### config.mk
export PLATFORM = ihp-sg13g2
export DESIGN_NAME = serial_add_sequencer_flat
export DESIGN_NICKNAME = d
export VERILOG_FILES = /design/src/rtl/serial_add_sequencer_if.sv /design/src/rtl/serial_add_sequencer.sv /design/src/flat_wrapper.sv
export SDC_FILE = /design/constraint.sdc
export NUM_CORES = 1
export LEC_CHECK = 0
export BUFFER_PORTS_ARGS = -buffer_cell sg13g2_buf_2
export CAP_MARGIN = 25
export CELL_PAD_IN_SITES_DETAIL_PLACEMENT = 1
export CELL_PAD_IN_SITES_GLOBAL_PLACEMENT = 2
export CORE_UTILIZATION = 41
export CTS_BUF_LIST = sg13g2_buf_8
export DETAILED_ROUTE_END_ITERATION = 16
export PLACE_DENSITY_LB_ADDON = 0.15
export SETUP_SLACK_MARGIN = 0.02
export SKIP_LAST_GASP = 1
export SYNTH_ARGS = -nofsm -noshare
export SYNTH_HDL_FRONTEND = slang
export SYNTH_SLANG_ARGS = --single-unit
export TNS_END_PERCENT = 50
### constraint.sdc
create_clock -name clk_i -period 1.6 [get_ports clk_i]
set_input_delay 0.32 -clock clk_i [delete_from_list [all_inputs] [get_ports clk_i]]
set_output_delay 0.32 -clock clk_i [all_outputs]
set_load 0.02 [all_outputs]
### src/rtl/serial_add_sequencer_if.sv
// rtl/serial_add_sequencer_if.sv - request/response bundle for the bit-serial add/subtract sequencer
interface serial_add_sequencer_if #(
    parameter int WIDTH = 4
);
    logic             start;
    logic             op_sub;
    logic [WIDTH-1:0] a;
    logic [WIDTH-1:0] b;
    logic             busy;
    logic             done;
    logic [WIDTH-1:0] result;
    logic             carry_out;
    logic             overflow;

    modport master (
        output start, op_sub, a, b,
        input  busy, done, result, carry_out, overflow
    );

    modport slave (
        input  start, op_sub, a, b,
        output busy, done, result, carry_out, overflow
    );
endinterface

### src/rtl/serial_add_sequencer.sv
// rtl/serial_add_sequencer.sv - bit-serial add/subtract controller time-sharing one full-adder cell
module serial_add_sequencer #(
    parameter int WIDTH = 4
) (
    input  logic                   clk_i,
    input  logic                   reset_ni,
    serial_add_sequencer_if.slave  bus
);
    localparam int CW = $clog2(WIDTH) + 1;

    typedef enum logic [1:0] {S_IDLE, S_RUN, S_DONE} state_t;

    state_t           state_q, state_d;
    logic [WIDTH-1:0] opa_q, opa_d;
    logic [WIDTH-1:0] opb_q, opb_d;
    logic [WIDTH-1:0] result_q, result_d;
    logic [CW-1:0]    count_q, count_d;
    logic             carry_q, carry_d;
    logic             carry_out_q, carry_out_d;
    logic             overflow_q, overflow_d;

    logic             cell_sum;
    logic             cell_cout;

    assign cell_sum  = opa_q[0] ^ opb_q[0] ^ carry_q;
    assign cell_cout = (opa_q[0] & opb_q[0]) | (carry_q & (opa_q[0] ^ opb_q[0]));

    always_comb begin
        state_d     = state_q;
        opa_d       = opa_q;
        opb_d       = opb_q;
        result_d    = result_q;
        count_d     = count_q;
        carry_d     = carry_q;
        carry_out_d = carry_out_q;
        overflow_d  = overflow_q;
        case (state_q)
            S_IDLE: begin
                if (bus.start) begin
                    opa_d       = bus.a;
                    opb_d       = bus.op_sub ? ~bus.b : bus.b;
                    carry_d     = bus.op_sub;
                    count_d     = '0;
                    result_d    = '0;
                    carry_out_d = 1'b0;
                    overflow_d  = 1'b0;
                    state_d     = S_RUN;
                end
            end
            S_RUN: begin
                result_d = {cell_sum, result_q[WIDTH-1:1]};
                opa_d    = opa_q >> 1;
                opb_d    = opb_q >> 1;
                carry_d  = cell_cout;
                count_d  = count_q + CW'(1);
                // Flags are registered on the MSB step so they are already valid while done is high.
                if (count_q == CW'(WIDTH - 1)) begin
                    carry_out_d = cell_cout;
                    overflow_d  = carry_q ^ cell_cout;
                    state_d     = S_DONE;
                end
            end
            S_DONE: begin
                state_d = S_IDLE;
            end
            default: begin
                state_d = S_IDLE;
            end
        endcase
    end

    always_ff @(posedge clk_i or negedge reset_ni) begin
        if (!reset_ni) begin
            state_q     <= S_IDLE;
            opa_q       <= '0;
            opb_q       <= '0;
            result_q    <= '0;
            count_q     <= '0;
            carry_q     <= 1'b0;
            carry_out_q <= 1'b0;
            overflow_q  <= 1'b0;
        end else begin
            state_q     <= state_d;
            opa_q       <= opa_d;
            opb_q       <= opb_d;
            result_q    <= result_d;
            count_q     <= count_d;
            carry_q     <= carry_d;
            carry_out_q <= carry_out_d;
            overflow_q  <= overflow_d;
        end
    end

    assign bus.busy      = (state_q == S_RUN);
    assign bus.done      = (state_q == S_DONE);
    assign bus.result    = result_q;
    assign bus.carry_out = carry_out_q;
    assign bus.overflow  = overflow_q;
endmodule

### src/flat_wrapper.sv
// flat-port wrapper written by rule: the top's interface ports become plain ports
module serial_add_sequencer_flat 
#(
    parameter int WIDTH = 4
)
  (clk_i, reset_ni, bus_start, bus_op_sub, bus_a, bus_b, bus_busy, bus_done, bus_result, bus_carry_out, bus_overflow);
  serial_add_sequencer_if #(.WIDTH(WIDTH)) bus_i ();
  input  logic clk_i;
  input  logic reset_ni;
  input wire logic [$bits(bus_i.start)-1:0] bus_start;
  input wire logic [$bits(bus_i.op_sub)-1:0] bus_op_sub;
  input wire logic [$bits(bus_i.a)-1:0] bus_a;
  input wire logic [$bits(bus_i.b)-1:0] bus_b;
  output wire logic [$bits(bus_i.busy)-1:0] bus_busy;
  output wire logic [$bits(bus_i.done)-1:0] bus_done;
  output wire logic [$bits(bus_i.result)-1:0] bus_result;
  output wire logic [$bits(bus_i.carry_out)-1:0] bus_carry_out;
  output wire logic [$bits(bus_i.overflow)-1:0] bus_overflow;
  assign bus_i.start = bus_start;
  assign bus_i.op_sub = bus_op_sub;
  assign bus_i.a = bus_a;
  assign bus_i.b = bus_b;
  assign bus_busy = bus_i.busy;
  assign bus_done = bus_i.done;
  assign bus_result = bus_i.result;
  assign bus_carry_out = bus_i.carry_out;
  assign bus_overflow = bus_i.overflow;
  serial_add_sequencer #(.WIDTH(WIDTH)) u_core (.clk_i(clk_i), .reset_ni(reset_ni), .bus(bus_i));
endmodule
==> impl_metrics.prom, run 1 <==
# TYPE chip_impl_metric gauge
chip_impl_info{name="tritoncts",value="built"} 1
chip_impl_metric{name="layout-area-overhead-vs-synth",unit="%"} 15.3
chip_impl_metric{name="timing.reg2reg.worst_path_depth",unit=""} 5
chip_impl_metric{name="synth_area_per_cell",unit="um^2"} 18.4
chip_impl_metric{name="hpwlAfterDp",unit="um"} 2760
chip_impl_metric{name="cts-buffers-inserted",unit=""} 5
chip_impl_metric{name="fin_skew",unit="ns"} 0.00168
chip_impl_metric{name="period_minus_slack",unit="ns"} 1.20
chip_impl_metric{name="clk_latency",unit="ns"} 0.14
chip_impl_metric{name="powerDensity",unit="nW/um^2"} 975
chip_impl_metric{name="clk_path_buf_depth",unit=""} 2
chip_impl_metric{name="worstPathMaxFanout",unit=""} 8
chip_impl_metric{name="metal3_wirelength",unit="um"} 1370
chip_impl_metric{name="total_power",unit="W"} 0.00211
chip_impl_metric{name="cts.repair.resized",unit=""} 0
chip_impl_metric{name="report.final.setup_viol",unit=""} 0
chip_impl_metric{name="utilization",unit=""} 0.502
chip_impl_metric{name="timing_max_transition_violations_final",unit=""} 0
chip_impl_metric{name="floorplan.die.width",unit="um"} 103
chip_impl_metric{name="place_ws",unit="ns"} 0.538
chip_impl_metric{name="register_area_share_after_synthesis",unit=""} 0.521
chip_impl_info{name="outcome",value="finished clean"} 1
chip_impl_metric{name="library_cells_used_by_synthesis",unit=""} 26
chip_impl_info{name="critical_path_end",value="bus_busy"} 1
chip_impl_metric{name="antenna-diode-count",unit=""} 0
chip_impl_metric{name="worst_ep_arrival_time",unit="ns"} 0.88
chip_impl_metric{name="ff2ff_setup_slack",unit="ns"} 0.58
chip_impl_metric{name="ys_ff_latch",unit=""} 20
chip_impl_metric{name="first_pass_iters",unit=""} 4
chip_impl_metric{name="grt_pass1_vias",unit=""} 872
chip_impl_metric{name="cts_htree_levels",unit=""} 2
chip_impl_metric{name="ctsHoldBuffers",unit=""} 0
chip_impl_metric{name="core.rowCount",unit=""} 17
chip_impl_metric{name="power.static_leakage",unit="nW"} 134
chip_impl_metric{name="post-cts-setup-buffer-count",unit=""} 0
chip_impl_metric{name="via_per_inst",unit=""} 6.12
chip_impl_metric{name="die_area",unit="um^2"} 10500
chip_impl_metric{name="slew_headroom",unit=""} 0.891
chip_impl_metric{name="max_vdd_drop",unit="mV"} 4.39
chip_impl_info{name="end_kind",value="output pin"} 1
chip_impl_metric{name="metal4RoutedLength",unit="um"} 22
chip_impl_metric{name="synthesis.nets",unit=""} 114
chip_impl_info{name="yosysTopAreaCell",value="sg13g2_dfrbpq_1"} 1
chip_impl_metric{name="detailedRoute.firstIterationViolations",unit=""} 47
chip_impl_metric{name="tns",unit="ns"} 0
chip_impl_metric{name="post_synth_instance_area",unit="um^2"} 1880
chip_impl_metric{name="final_hold_viol_count",unit=""} 0
chip_impl_info{name="rsz_0062_raised_after_global_routing",value="no"} 1
chip_impl_metric{name="drtAntennaViolNets",unit=""} 0
chip_impl_metric{name="worst-endpoint-required",unit="ns"} 1.28
chip_impl_metric{name="place.port_buffers",unit=""} 19
chip_impl_metric{name="detail_route.wirelength",unit="um"} 3530
chip_impl_metric{name="fanout_violations",unit=""} 0
chip_impl_info{name="regToRegStartpoint",value="u_core.state_q[1]"} 1
chip_impl_metric{name="layout_worst_path_cycle_share",unit=""} 0.749
chip_impl_metric{name="gpl.final_weighted_congestion",unit=""} 0.456
chip_impl_info{name="criticalPathCategory",value="reg -> out"} 1
chip_impl_metric{name="floorplan.initialDensity",unit=""} 0.435
chip_impl_metric{name="route.detailed.drc",unit=""} 0
chip_impl_metric{name="nets",unit=""} 144
chip_impl_metric{name="pin_count_of_the_biggest_net_entering_global_routing",unit=""} 9
chip_impl_metric{name="design.portCount",unit=""} 20
chip_impl_metric{name="die_height",unit="um"} 103
chip_impl_metric{name="finalWorstSetupSlack",unit="ns"} 0.402
chip_impl_metric{name="number_of_maximum_capacitance_constraint_violations",unit=""} 0
chip_impl_metric{name="clock.fmax",unit="MHz"} 835
chip_impl_metric{name="grt_antenna_before_repair",unit=""} 0
chip_impl_metric{name="route.detailed.wl_per_inst",unit="um"} 27.1
chip_impl_info{name="regToRegEndpoint",value="u_core.opa_q[1]"} 1
chip_impl_metric{name="tightest_slew",unit="ns"} 0.273
chip_impl_metric{name="grt_remaining_overflow",unit=""} 0
chip_impl_metric{name="clkSlewWorstSetupHoldPaths",unit="ns"} 0.03
chip_impl_info{name="cp-start-kind",value="flip-flop"} 1
chip_impl_metric{name="vias",unit=""} 795
chip_impl_metric{name="floorplan.tapcells",unit=""} 0
chip_impl_info{name="clock_tree.root_cell",value="sg13g2_buf_8"} 1
chip_impl_metric{name="layout-drive-gt1-share",unit=""} 0.223
chip_impl_info{name="synth.area.top_cells",value="sg13g2_dfrbpq_1 (52%), sg13g2_mux2_1 (9.7%), sg13g2_o21ai_1 (6.8%), sg13g2_xor2_1 (3.1%), sg13g2_nand3_1 (2.9%)"} 1
chip_impl_metric{name="metal2_length",unit="um"} 2130
chip_impl_info{name="layout_commonest_cell",value="sg13g2_dfrbpq_1"} 1
chip_impl_metric{name="cts.sinks",unit=""} 20
chip_impl_metric{name="synthesis.instances",unit=""} 102
chip_impl_info{name="crit_path_start",value="u_core.state_q[1]"} 1
chip_impl_info{name="highest_count_cells_in_the_layout_ignoring_fill_and_taps",value="sg13g2_dfrbpq_1 (20), sg13g2_buf_2 (19), sg13g2_o21ai_1 (14), sg13g2_mux2_1 (10), sg13g2_inv_1 (8)"} 1
chip_impl_metric{name="fillerInstances",unit=""} 293
chip_impl_metric{name="ys.warnings.count",unit=""} 1
chip_impl_metric{name="synth_top_area_share",unit=""} 0.521
chip_impl_metric{name="coreArea",unit="um^2"} 4320
chip_impl_metric{name="grt_first_pass_wirelength",unit="um"} 5820
chip_impl_metric{name="grt_use_total",unit=""} 0.0515
chip_impl_info{name="hold_path_class",value="reg -> reg"} 1
==> area by class of cell <==
type / count / area (um^2) / share of cell area
clock buffer: 5 / 118 / 0.0544
sequential: 20 / 980 / 0.452
multi-input combinational: 70 / 791 / 0.365
inverter: 9 / 54.4 / 0.0251
timing repair buffer: 26 / 223 / 0.103
==> kinds of logic after synthesis <==
| family | count (synthesis) | share of synthesized area |
|---|---|---|
| and+or+nand+nor | 32 | 0.163 |
| AOI/OAI and AO/OA | 22 | 0.115 |
| DFF | 20 | 0.521 |
| buffers and inverters | 12 | 0.0579 |
| muxes | 10 | 0.0965 |
| xor gates and xnor gates | 6 | 0.0463 |
==> critical path, cell delays in order (launching register included) <==
cell and delay (ns):
sg13g2_dfrbpq_1 0.23, sg13g2_nand2b_2 0.18, sg13g2_inv_4 0.05, sg13g2_buf_1 0.14, sg13g2_buf_2 0.14
==> routing by layer <==
metal | global-route usage | share of wire
Metal4 | 0 | 0.0062
Metal3 | 0.0716 | 0.39
Metal5 | 0 | 0
Metal2 | 0.144 | 0.60
==> synth_stat cells <==
cell and n:
sg13g2_dfrbpq_1 20, sg13g2_o21ai_1 14, sg13g2_mux2_1 10, sg13g2_inv_1 8
sg13g2_nand2_1 6, sg13g2_nand3_1 6, sg13g2_xor2_1 4, sg13g2_a21oi_1 3
sg13g2_nand3b_1 3, sg13g2_or2_1 3, sg13g2_a21o_1 2, sg13g2_a22oi_1 2
sg13g2_buf_8 2, sg13g2_nand2b_1 2, sg13g2_nor2_1 2, sg13g2_nor2_2 2
sg13g2_nor2b_1 2, sg13g2_nor4_1 2, sg13g2_xnor2_1 2, sg13g2_a221oi_1 1
sg13g2_and2_1 1, sg13g2_buf_1 1, sg13g2_inv_4 1, sg13g2_nand2b_2 1
sg13g2_nor3_1 1, sg13g2_nor3_2 1
==> flip-flops by register name, indices dropped and copies added, names as in the netlist <==
name and flops:
u_core.bus.carry_out 1, u_core.bus.overflow 1, u_core.bus.result 4, u_core.carry_q 1, u_core.count_q 3, u_core.opa_q 4, u_core.opb_q 4, u_core.state_q 2
==> power breakdown <==
part,internal (W),total (W),switching [W]
sequential,0.000978,0.00109,0.000115
combinational,0.000322,0.000667,0.000344
clock,0.000230,0.000353,0.000123
total,0.00153,0.00211,0.000582
==> metrics by stage <==
stage / std cells / hold WS, ns / area (um^2)
CTS: 130 / 0.319 / 2170
finish: 130 / 0.313 / 2170
global route: 130 / 0.328 / 2170
global placement: 125 / 0.297 / 2050
floorplan: 102 / 0.279 / 1880
detailed placement: 125 / 0.306 / 2050
==> how the worst min path moves through the flow <==
stage / cells after the start / end / start
after floorplan: 2 / u_core.opa_q[3] / u_core.opa_q[3]
after global placement: 2 / u_core.bus.result[0] / u_core.bus.result[0]
after detailed placement: 2 / u_core.bus.result[0] / u_core.bus.result[0]
after CTS: 1 / u_core.opb_q[3] / u_core.opb_q[3]
after global routing: 1 / u_core.opb_q[3] / u_core.opb_q[3]
final: 2 / u_core.bus.result[0] / u_core.bus.result[0]
No activity file was read; power rests on OpenSTA's default activity.
==> inputs of run 2 (changes only) <==
- ABC_AREA: not set -> 1
- CORE_UTILIZATION: 41 -> 32
- clock period: 1.6 -> 1.1 ns (I/O delays scaled with it)
==> impl_metrics.prom, run 2 <==
# TYPE chip_impl_metric gauge
chip_impl_info{name="outcome",value="finished clean"} 1
chip_impl_info{name="clock_tree.root_cell",value="sg13g2_buf_8"} 1
chip_impl_info{name="timing.critical_path.max_delay_family",value="buffers and inverters"} 1
chip_impl_metric{name="fin_skew",unit="ns"} 0.00129
chip_impl_metric{name="place_ws",unit="ns"} 0.125
chip_impl_metric{name="clk_path_buf_depth",unit=""} 2
chip_impl_metric{name="antenna-diode-count",unit=""} 0
chip_impl_metric{name="timing_max_transition_violations_final",unit=""} 0
chip_impl_metric{name="core.rowCount",unit=""} 19
chip_impl_metric{name="route.detailed.drc",unit=""} 0
chip_impl_info{name="end_kind",value="output pin"} 1
chip_impl_metric{name="max_vdd_drop",unit="mV"} 13.4
chip_impl_metric{name="clock.fmax",unit="MHz"} 1040
chip_impl_info{name="post-synth-top-count-cell",value="sg13g2_nand2_1"} 1
chip_impl_metric{name="die_area",unit="um^2"} 12300
chip_impl_metric{name="synthesis.instances",unit=""} 123
chip_impl_metric{name="number_of_maximum_capacitance_constraint_violations",unit=""} 0
chip_impl_metric{name="coreArea",unit="um^2"} 5410
chip_impl_metric{name="vias",unit=""} 852
chip_impl_metric{name="design.portCount",unit=""} 20
chip_impl_metric{name="post_synth_instance_area",unit="um^2"} 1850
chip_impl_metric{name="cts-buffers-inserted",unit=""} 5
chip_impl_metric{name="layout-drive-gt1-share",unit=""} 0.211
chip_impl_metric{name="synthesis.nets",unit=""} 135
chip_impl_metric{name="floorplan.die.width",unit="um"} 111
chip_impl_metric{name="finalWorstSetupSlack",unit="ns"} 0.136
chip_impl_metric{name="final_hold_viol_count",unit=""} 0
chip_impl_metric{name="period_minus_slack",unit="ns"} 0.964
chip_impl_metric{name="tns",unit="ns"} 0
chip_impl_metric{name="ys.warnings.count",unit=""} 1
chip_impl_info{name="layout_commonest_cell",value="sg13g2_nand2_1"} 1
chip_impl_info{name="path_common_cell",value="sg13g2_buf_2"} 1
chip_impl_metric{name="powerDensity",unit="nW/um^2"} 1440
chip_impl_metric{name="drtAntennaViolNets",unit=""} 0
chip_impl_metric{name="register_area_share_after_synthesis",unit=""} 0.530
chip_impl_metric{name="clkSlewWorstSetupHoldPaths",unit="ns"} 0.02
chip_impl_metric{name="cts.sinks",unit=""} 20
chip_impl_metric{name="slew_headroom",unit=""} 0.920
chip_impl_metric{name="cpPeakStageDelay",unit="ns"} 0.21
chip_impl_info{name="tritoncts",value="built"} 1
chip_impl_metric{name="synth_top_area_share",unit=""} 0.530
chip_impl_metric{name="post-route-cell-area",unit="um^2"} 2130
chip_impl_metric{name="grt_first_pass_wirelength",unit="um"} 5400
chip_impl_metric{name="detail_route.wirelength",unit="um"} 3310
chip_impl_metric{name="cts_htree_levels",unit=""} 2
chip_impl_metric{name="worst-endpoint-required",unit="ns"} 0.88
chip_impl_info{name="ys_top_cells_by_count",value="sg13g2_nand2_1 (40), sg13g2_dfrbpq_1 (20), sg13g2_nor2_1 (13)"} 1
chip_impl_info{name="rsz_0062_raised_after_global_routing",value="no"} 1
chip_impl_metric{name="nets",unit=""} 166
chip_impl_info{name="synth.area.top_cells",value="sg13g2_dfrbpq_1 (53%), sg13g2_nand2_1 (16%), sg13g2_o21ai_1 (5.4%), sg13g2_nor2_1 (5.1%), sg13g2_a21oi_1 (3.9%)"} 1
chip_impl_metric{name="grt_remaining_overflow",unit=""} 0
chip_impl_metric{name="tightest_slew",unit="ns"} 0.200
chip_impl_metric{name="layout_worst_path_cycle_share",unit=""} 0.877
chip_impl_metric{name="utilization",unit=""} 0.394
chip_impl_metric{name="report.final.setup_viol",unit=""} 0
chip_impl_metric{name="worstPathMaxFanout",unit=""} 6
chip_impl_metric{name="ys_ff_latch",unit=""} 20
chip_impl_info{name="hold_path_class",value="in -> reg"} 1
chip_impl_metric{name="grt_antenna_before_repair",unit=""} 0
chip_impl_metric{name="place.port_buffers",unit=""} 19
chip_impl_metric{name="library_cells_used_by_synthesis",unit=""} 15
chip_impl_metric{name="critical_path_buf_inv_count",unit=""} 3
chip_impl_metric{name="gpl.final_weighted_congestion",unit=""} 0.487
chip_impl_metric{name="floorplan.tapcells",unit=""} 0
chip_impl_info{name="yosysTopAreaCell",value="sg13g2_dfrbpq_1"} 1
chip_impl_metric{name="dpl_cell_area",unit="um^2"} 2010
chip_impl_metric{name="grt_use_total",unit=""} 0.0417
chip_impl_metric{name="fanout_violations",unit=""} 0
chip_impl_metric{name="die_height",unit="um"} 111
chip_impl_metric{name="layout-area-overhead-vs-synth",unit="%"} 15.4
chip_impl_metric{name="total_power",unit="W"} 0.00308
chip_impl_metric{name="worst_ep_arrival_time",unit="ns"} 0.74
chip_impl_metric{name="route.detailed.wl_per_inst",unit="um"} 21.8
chip_impl_metric{name="clk_latency",unit="ns"} 0.14
chip_impl_metric{name="pin_count_of_the_biggest_net_entering_global_routing",unit=""} 9
chip_impl_metric{name="grt_pass1_vias",unit=""} 940
chip_impl_metric{name="hpwlAfterDp",unit="um"} 2670
chip_impl_metric{name="first_pass_iters",unit=""} 4
chip_impl_info{name="highest_count_cells_in_the_layout_ignoring_fill_and_taps",value="sg13g2_nand2_1 (40), sg13g2_buf_2 (21), sg13g2_dfrbpq_1 (19), sg13g2_nor2_1 (13), sg13g2_o21ai_1 (11)"} 1
chip_impl_metric{name="floorplan.initialDensity",unit=""} 0.341
chip_impl_info{name="cp-start-kind",value="flip-flop"} 1
chip_impl_info{name="post_synth_top_flop",value="sg13g2_dfrbpq_1"} 1
chip_impl_metric{name="detailedRoute.firstIterationViolations",unit=""} 32
chip_impl_metric{name="synth_area_per_cell",unit="um^2"} 15.0
chip_impl_info{name="criticalPathCategory",value="reg -> out"} 1
chip_impl_info{name="timing.critical_path.cells",value="inv_2, nor2_2, buf_2, buf_2"} 1
chip_impl_metric{name="via_per_inst",unit=""} 5.61
chip_impl_metric{name="power.static_leakage",unit="nW"} 200
chip_impl_info{name="cpMaxStageDelayCell",value="sg13g2_dfrbpq_2"} 1
## run 2: cell count changes after synthesis, sizes merged, moves of 3 or more
cell	delta
a21oi	+5
nor2	+10
mux2	-10
xor2	-4
nand3b	-3
o21ai	-3
nand2	+34
## run 2: power by group
| group | switching [W] | total [W] | internal (W) |
|---|---|---|---|
| registers | 0.000134 | 0.00159 | 0.00145 |
| clock network | 0.000186 | 0.000520 | 0.000334 |
| logic | 0.000604 | 0.000967 | 0.000363 |
## run 2: final timing paths
check                                     from                   end  slack (ns)  cells after the start
max                          u_core.state_q[0]              bus_busy        0.14                      4
min                                   bus_a[3]       u_core.opa_q[3]        0.27                      3
max in group asynchronous             reset_ni     u_core.count_q[0]        0.53                      2
min in group asynchronous             reset_ni       u_core.opa_q[3]        0.31                      1
min reg2reg                u_core.bus.overflow   u_core.bus.overflow        0.29                      2
max reg2reg                  u_core.state_q[0]  u_core.bus.carry_out        0.20                      5
## run 2: worst min-delay path, cell delays in order
cell and delay (ns):
sg13g2_buf_2 0.06, sg13g2_inv_1 0.04, sg13g2_o21ai_1 0.06
## run 2: what timing repair did
| action | 4_1_cts | 5_1_grt |
|---|---|---|
| endpoints found under the hold margin | 0 | 0 |
| hold buffers | 0 | 0 |
| setup buffers | 0 | 0 |
| gates resized for setup | 0 | 2 |
| endpoints found under the setup margin | 0 | 1 |
## run 2: metrics by stage
| step | instances | hold WS, ns |
|---|---|---|
| 2_1_floorplan | 123 | 0.268 |
| 5_1_grt | 152 | 0.271 |
| 3_3_place_gp | 147 | 0.282 |
| 3_5_place_dp | 147 | 0.288 |
| 4_1_cts | 152 | 0.272 |
| 6_report | 152 | 0.273 |
## run 2: final cells by class
| class | instances | area (um^2) |
|---|---|---|
| clock buffers | 5 | 118 |
| fillers | 403 | 3280 |
| inverters | 11 | 70.8 |
| multi-input cells | 88 | 720 |
| flip-flops and latches | 20 | 982 |
| repair buffers | 28 | 241 |
## run 2: cell families (layout without fill, tap and decap cells)
group / after synthesis / count (layout) / synth area share
AOI/OAI and AO/OA: 19 / 19 / 0.0933
DFF: 20 / 20 / 0.530
buffers and inverters: 15 / 44 / 0.0796
and+or+nand+nor: 66 / 66 / 0.273
xor gates and xnor gates: 3 / 3 / 0.0236
## run 2: per-layer routing
metal	vias up	wire, um	GRT usage
Metal1	465	-	-
Metal5	-	0	0
Metal3	2	1700	0.0757
Metal4	0	13	0
Metal2	385	1610	0.0927
==> inputs of run 3 (changes only) <==
- CTS_BUF_LIST: sg13g2_buf_8 -> sg13g2_buf_4
==> impl_metrics.prom, run 3 (same netlist as run 2, synthesis figures left out) <==
# TYPE chip_impl_metric gauge
chip_impl_metric{name="cts-buffers-inserted",unit=""} 5
chip_impl_metric{name="floorplan.initialDensity",unit=""} 0.341
chip_impl_metric{name="report.final.setup_viol",unit=""} 0
chip_impl_metric{name="utilization",unit=""} 0.388
chip_impl_metric{name="cts_htree_levels",unit=""} 2
chip_impl_info{name="criticalPathCategory",value="reg -> out"} 1
chip_impl_metric{name="route.detailed.wl_per_inst",unit="um"} 22.0
chip_impl_metric{name="gpl.final_weighted_congestion",unit=""} 0.487
chip_impl_info{name="outcome",value="finished clean"} 1
chip_impl_info{name="cp-start-kind",value="flip-flop"} 1
chip_impl_info{name="layout_commonest_cell",value="sg13g2_nand2_1"} 1
chip_impl_metric{name="slew_headroom",unit=""} 0.921
chip_impl_metric{name="worstPathMaxFanout",unit=""} 6
chip_impl_metric{name="grt_use_total",unit=""} 0.0419
chip_impl_metric{name="vias",unit=""} 839
chip_impl_metric{name="cts.repair.resized",unit=""} 1
chip_impl_metric{name="period_minus_slack",unit="ns"} 1.01
chip_impl_metric{name="floorplan.tapcells",unit=""} 0
chip_impl_metric{name="via_per_inst",unit=""} 5.52
chip_impl_metric{name="detailedRoute.firstIterationViolations",unit=""} 33
chip_impl_metric{name="clkSlewWorstSetupHoldPaths",unit="ns"} 0.04
chip_impl_metric{name="cts.sinks",unit=""} 20
chip_impl_metric{name="ff2ff_setup_slack",unit="ns"} 0.20
chip_impl_metric{name="die_height",unit="um"} 111
chip_impl_metric{name="worst-endpoint-required",unit="ns"} 0.88
chip_impl_metric{name="coreArea",unit="um^2"} 5410
chip_impl_metric{name="worst_ep_arrival_time",unit="ns"} 0.79
chip_impl_metric{name="place_ws",unit="ns"} 0.125
chip_impl_metric{name="drtAntennaViolNets",unit=""} 0
chip_impl_metric{name="clock.fmax",unit="MHz"} 991
chip_impl_metric{name="post-route-cell-area",unit="um^2"} 2100
chip_impl_metric{name="grt_remaining_overflow",unit=""} 0
chip_impl_metric{name="post-cts-setup-buffer-count",unit=""} 0
chip_impl_metric{name="grt_first_pass_wirelength",unit="um"} 5410
chip_impl_metric{name="fin_skew",unit="ns"} 0.00197
chip_impl_metric{name="detail_route.wirelength",unit="um"} 3350
chip_impl_metric{name="grt_antenna_before_repair",unit=""} 0
chip_impl_metric{name="fanout_violations",unit=""} 0
chip_impl_metric{name="place.port_buffers",unit=""} 19
chip_impl_metric{name="dpl_cell_area",unit="um^2"} 2010
chip_impl_info{name="clock_tree.root_cell",value="sg13g2_buf_4"} 1
chip_impl_metric{name="floorplan.die.width",unit="um"} 111
chip_impl_metric{name="design.portCount",unit=""} 20
chip_impl_metric{name="grt_pass1_vias",unit=""} 936
chip_impl_info{name="end_kind",value="output pin"} 1
chip_impl_metric{name="layout-drive-gt1-share",unit=""} 0.211
chip_impl_metric{name="final_hold_viol_count",unit=""} 0
chip_impl_metric{name="number_of_maximum_capacitance_constraint_violations",unit=""} 0
chip_impl_info{name="highest_count_cells_in_the_layout_ignoring_fill_and_taps",value="sg13g2_nand2_1 (40), sg13g2_buf_2 (20), sg13g2_dfrbpq_1 (19), sg13g2_nor2_1 (13), sg13g2_o21ai_1 (11)"} 1
chip_impl_metric{name="hpwlAfterDp",unit="um"} 2670
chip_impl_metric{name="max_vdd_drop",unit="mV"} 13.4
chip_impl_metric{name="core.rowCount",unit=""} 19
chip_impl_metric{name="layout-area-overhead-vs-synth",unit="%"} 13.8
chip_impl_metric{name="layout_worst_path_cycle_share",unit=""} 0.917
chip_impl_metric{name="timing_max_transition_violations_final",unit=""} 0
chip_impl_metric{name="tightest_slew",unit="ns"} 0.198
chip_impl_metric{name="powerDensity",unit="nW/um^2"} 1390
chip_impl_metric{name="power.static_leakage",unit="nW"} 201
chip_impl_metric{name="clk_path_buf_depth",unit=""} 2
chip_impl_info{name="hold_path_class",value="in -> reg"} 1
chip_impl_metric{name="nets",unit=""} 166
chip_impl_metric{name="first_pass_iters",unit=""} 4
chip_impl_metric{name="finalWorstSetupSlack",unit="ns"} 0.0910
chip_impl_info{name="tritoncts",value="built"} 1
chip_impl_metric{name="clk_latency",unit="ns"} 0.19
chip_impl_metric{name="ctsHoldBuffers",unit=""} 0
chip_impl_info{name="rsz_0062_raised_after_global_routing",value="no"} 1
chip_impl_metric{name="antenna-diode-count",unit=""} 0
chip_impl_metric{name="die_area",unit="um^2"} 12300
chip_impl_metric{name="tns",unit="ns"} 0
chip_impl_metric{name="pin_count_of_the_biggest_net_entering_global_routing",unit=""} 9
chip_impl_metric{name="route.detailed.drc",unit=""} 0
[run 3: cell count changes in the layout (fill, tap and decap cells not counted)]
cell and delta:
sg13g2_buf_4 +5, sg13g2_buf_8 -4, sg13g2_buf_2 -1
[run 3: final cells by class]
class	instances	area, um^2
repair buffers	28	256
fillers	404	3310
multi-input cells	88	720
inverters	11	70.8
clock buffers	5	72.6
flip-flops and latches	20	982
[run 3: final timing paths]
check | start | to | depth (start not counted)
worst min-delay path | bus_a[3] | u_core.opa_q[3] | 3
min in group asynchronous | reset_ni | u_core.opb_q[1] | 1
worst max register to register | u_core.state_q[0] | u_core.bus.carry_out | 5
worst max-delay path | u_core.state_q[0] | bus_busy | 4
max in group asynchronous | reset_ni | u_core.count_q[0] | 2
worst min register to register | u_core.bus.overflow | u_core.bus.overflow | 2
[run 3: stage by stage]
| step | total power [W] | hold WS [ns] | cells |
|---|---|---|---|
| after floorplan | 0.00233 | 0.268 | 123 |
| after global placement | 0.00256 | 0.282 | 147 |
| after detailed placement | 0.00257 | 0.288 | 147 |
| after CTS | 0.00291 | 0.220 | 152 |
| after global routing | 0.00313 | 0.212 | 152 |
| final | 0.00291 | 0.220 | 152 |
[run 3: worst max-delay path: stages, from the launching register on]
cell             delay, ns
sg13g2_dfrbpq_2       0.22
sg13g2_inv_2          0.04
sg13g2_nor2_2         0.12
sg13g2_buf_8          0.12
sg13g2_buf_2          0.10
[run 3: layer usage]
layer | up-vias | track usage | wire length, um | part of all wire
Metal5 | - | 0 | 0 | 0
Metal1 | 464 | - | - | -
Metal3 | 0 | 0.0757 | 1710 | 0.51
Metal2 | 375 | 0.0938 | 1630 | 0.49
Metal4 | 0 | 0 | 0 | 0
[run 3: power breakdown]
group / internal [W] / switching [W]
registers: 0.00145 / 0.000133
clock network: 0.000167 / 0.000162
logic: 0.000394 / 0.000607
total: 0.00201 / 0.000902
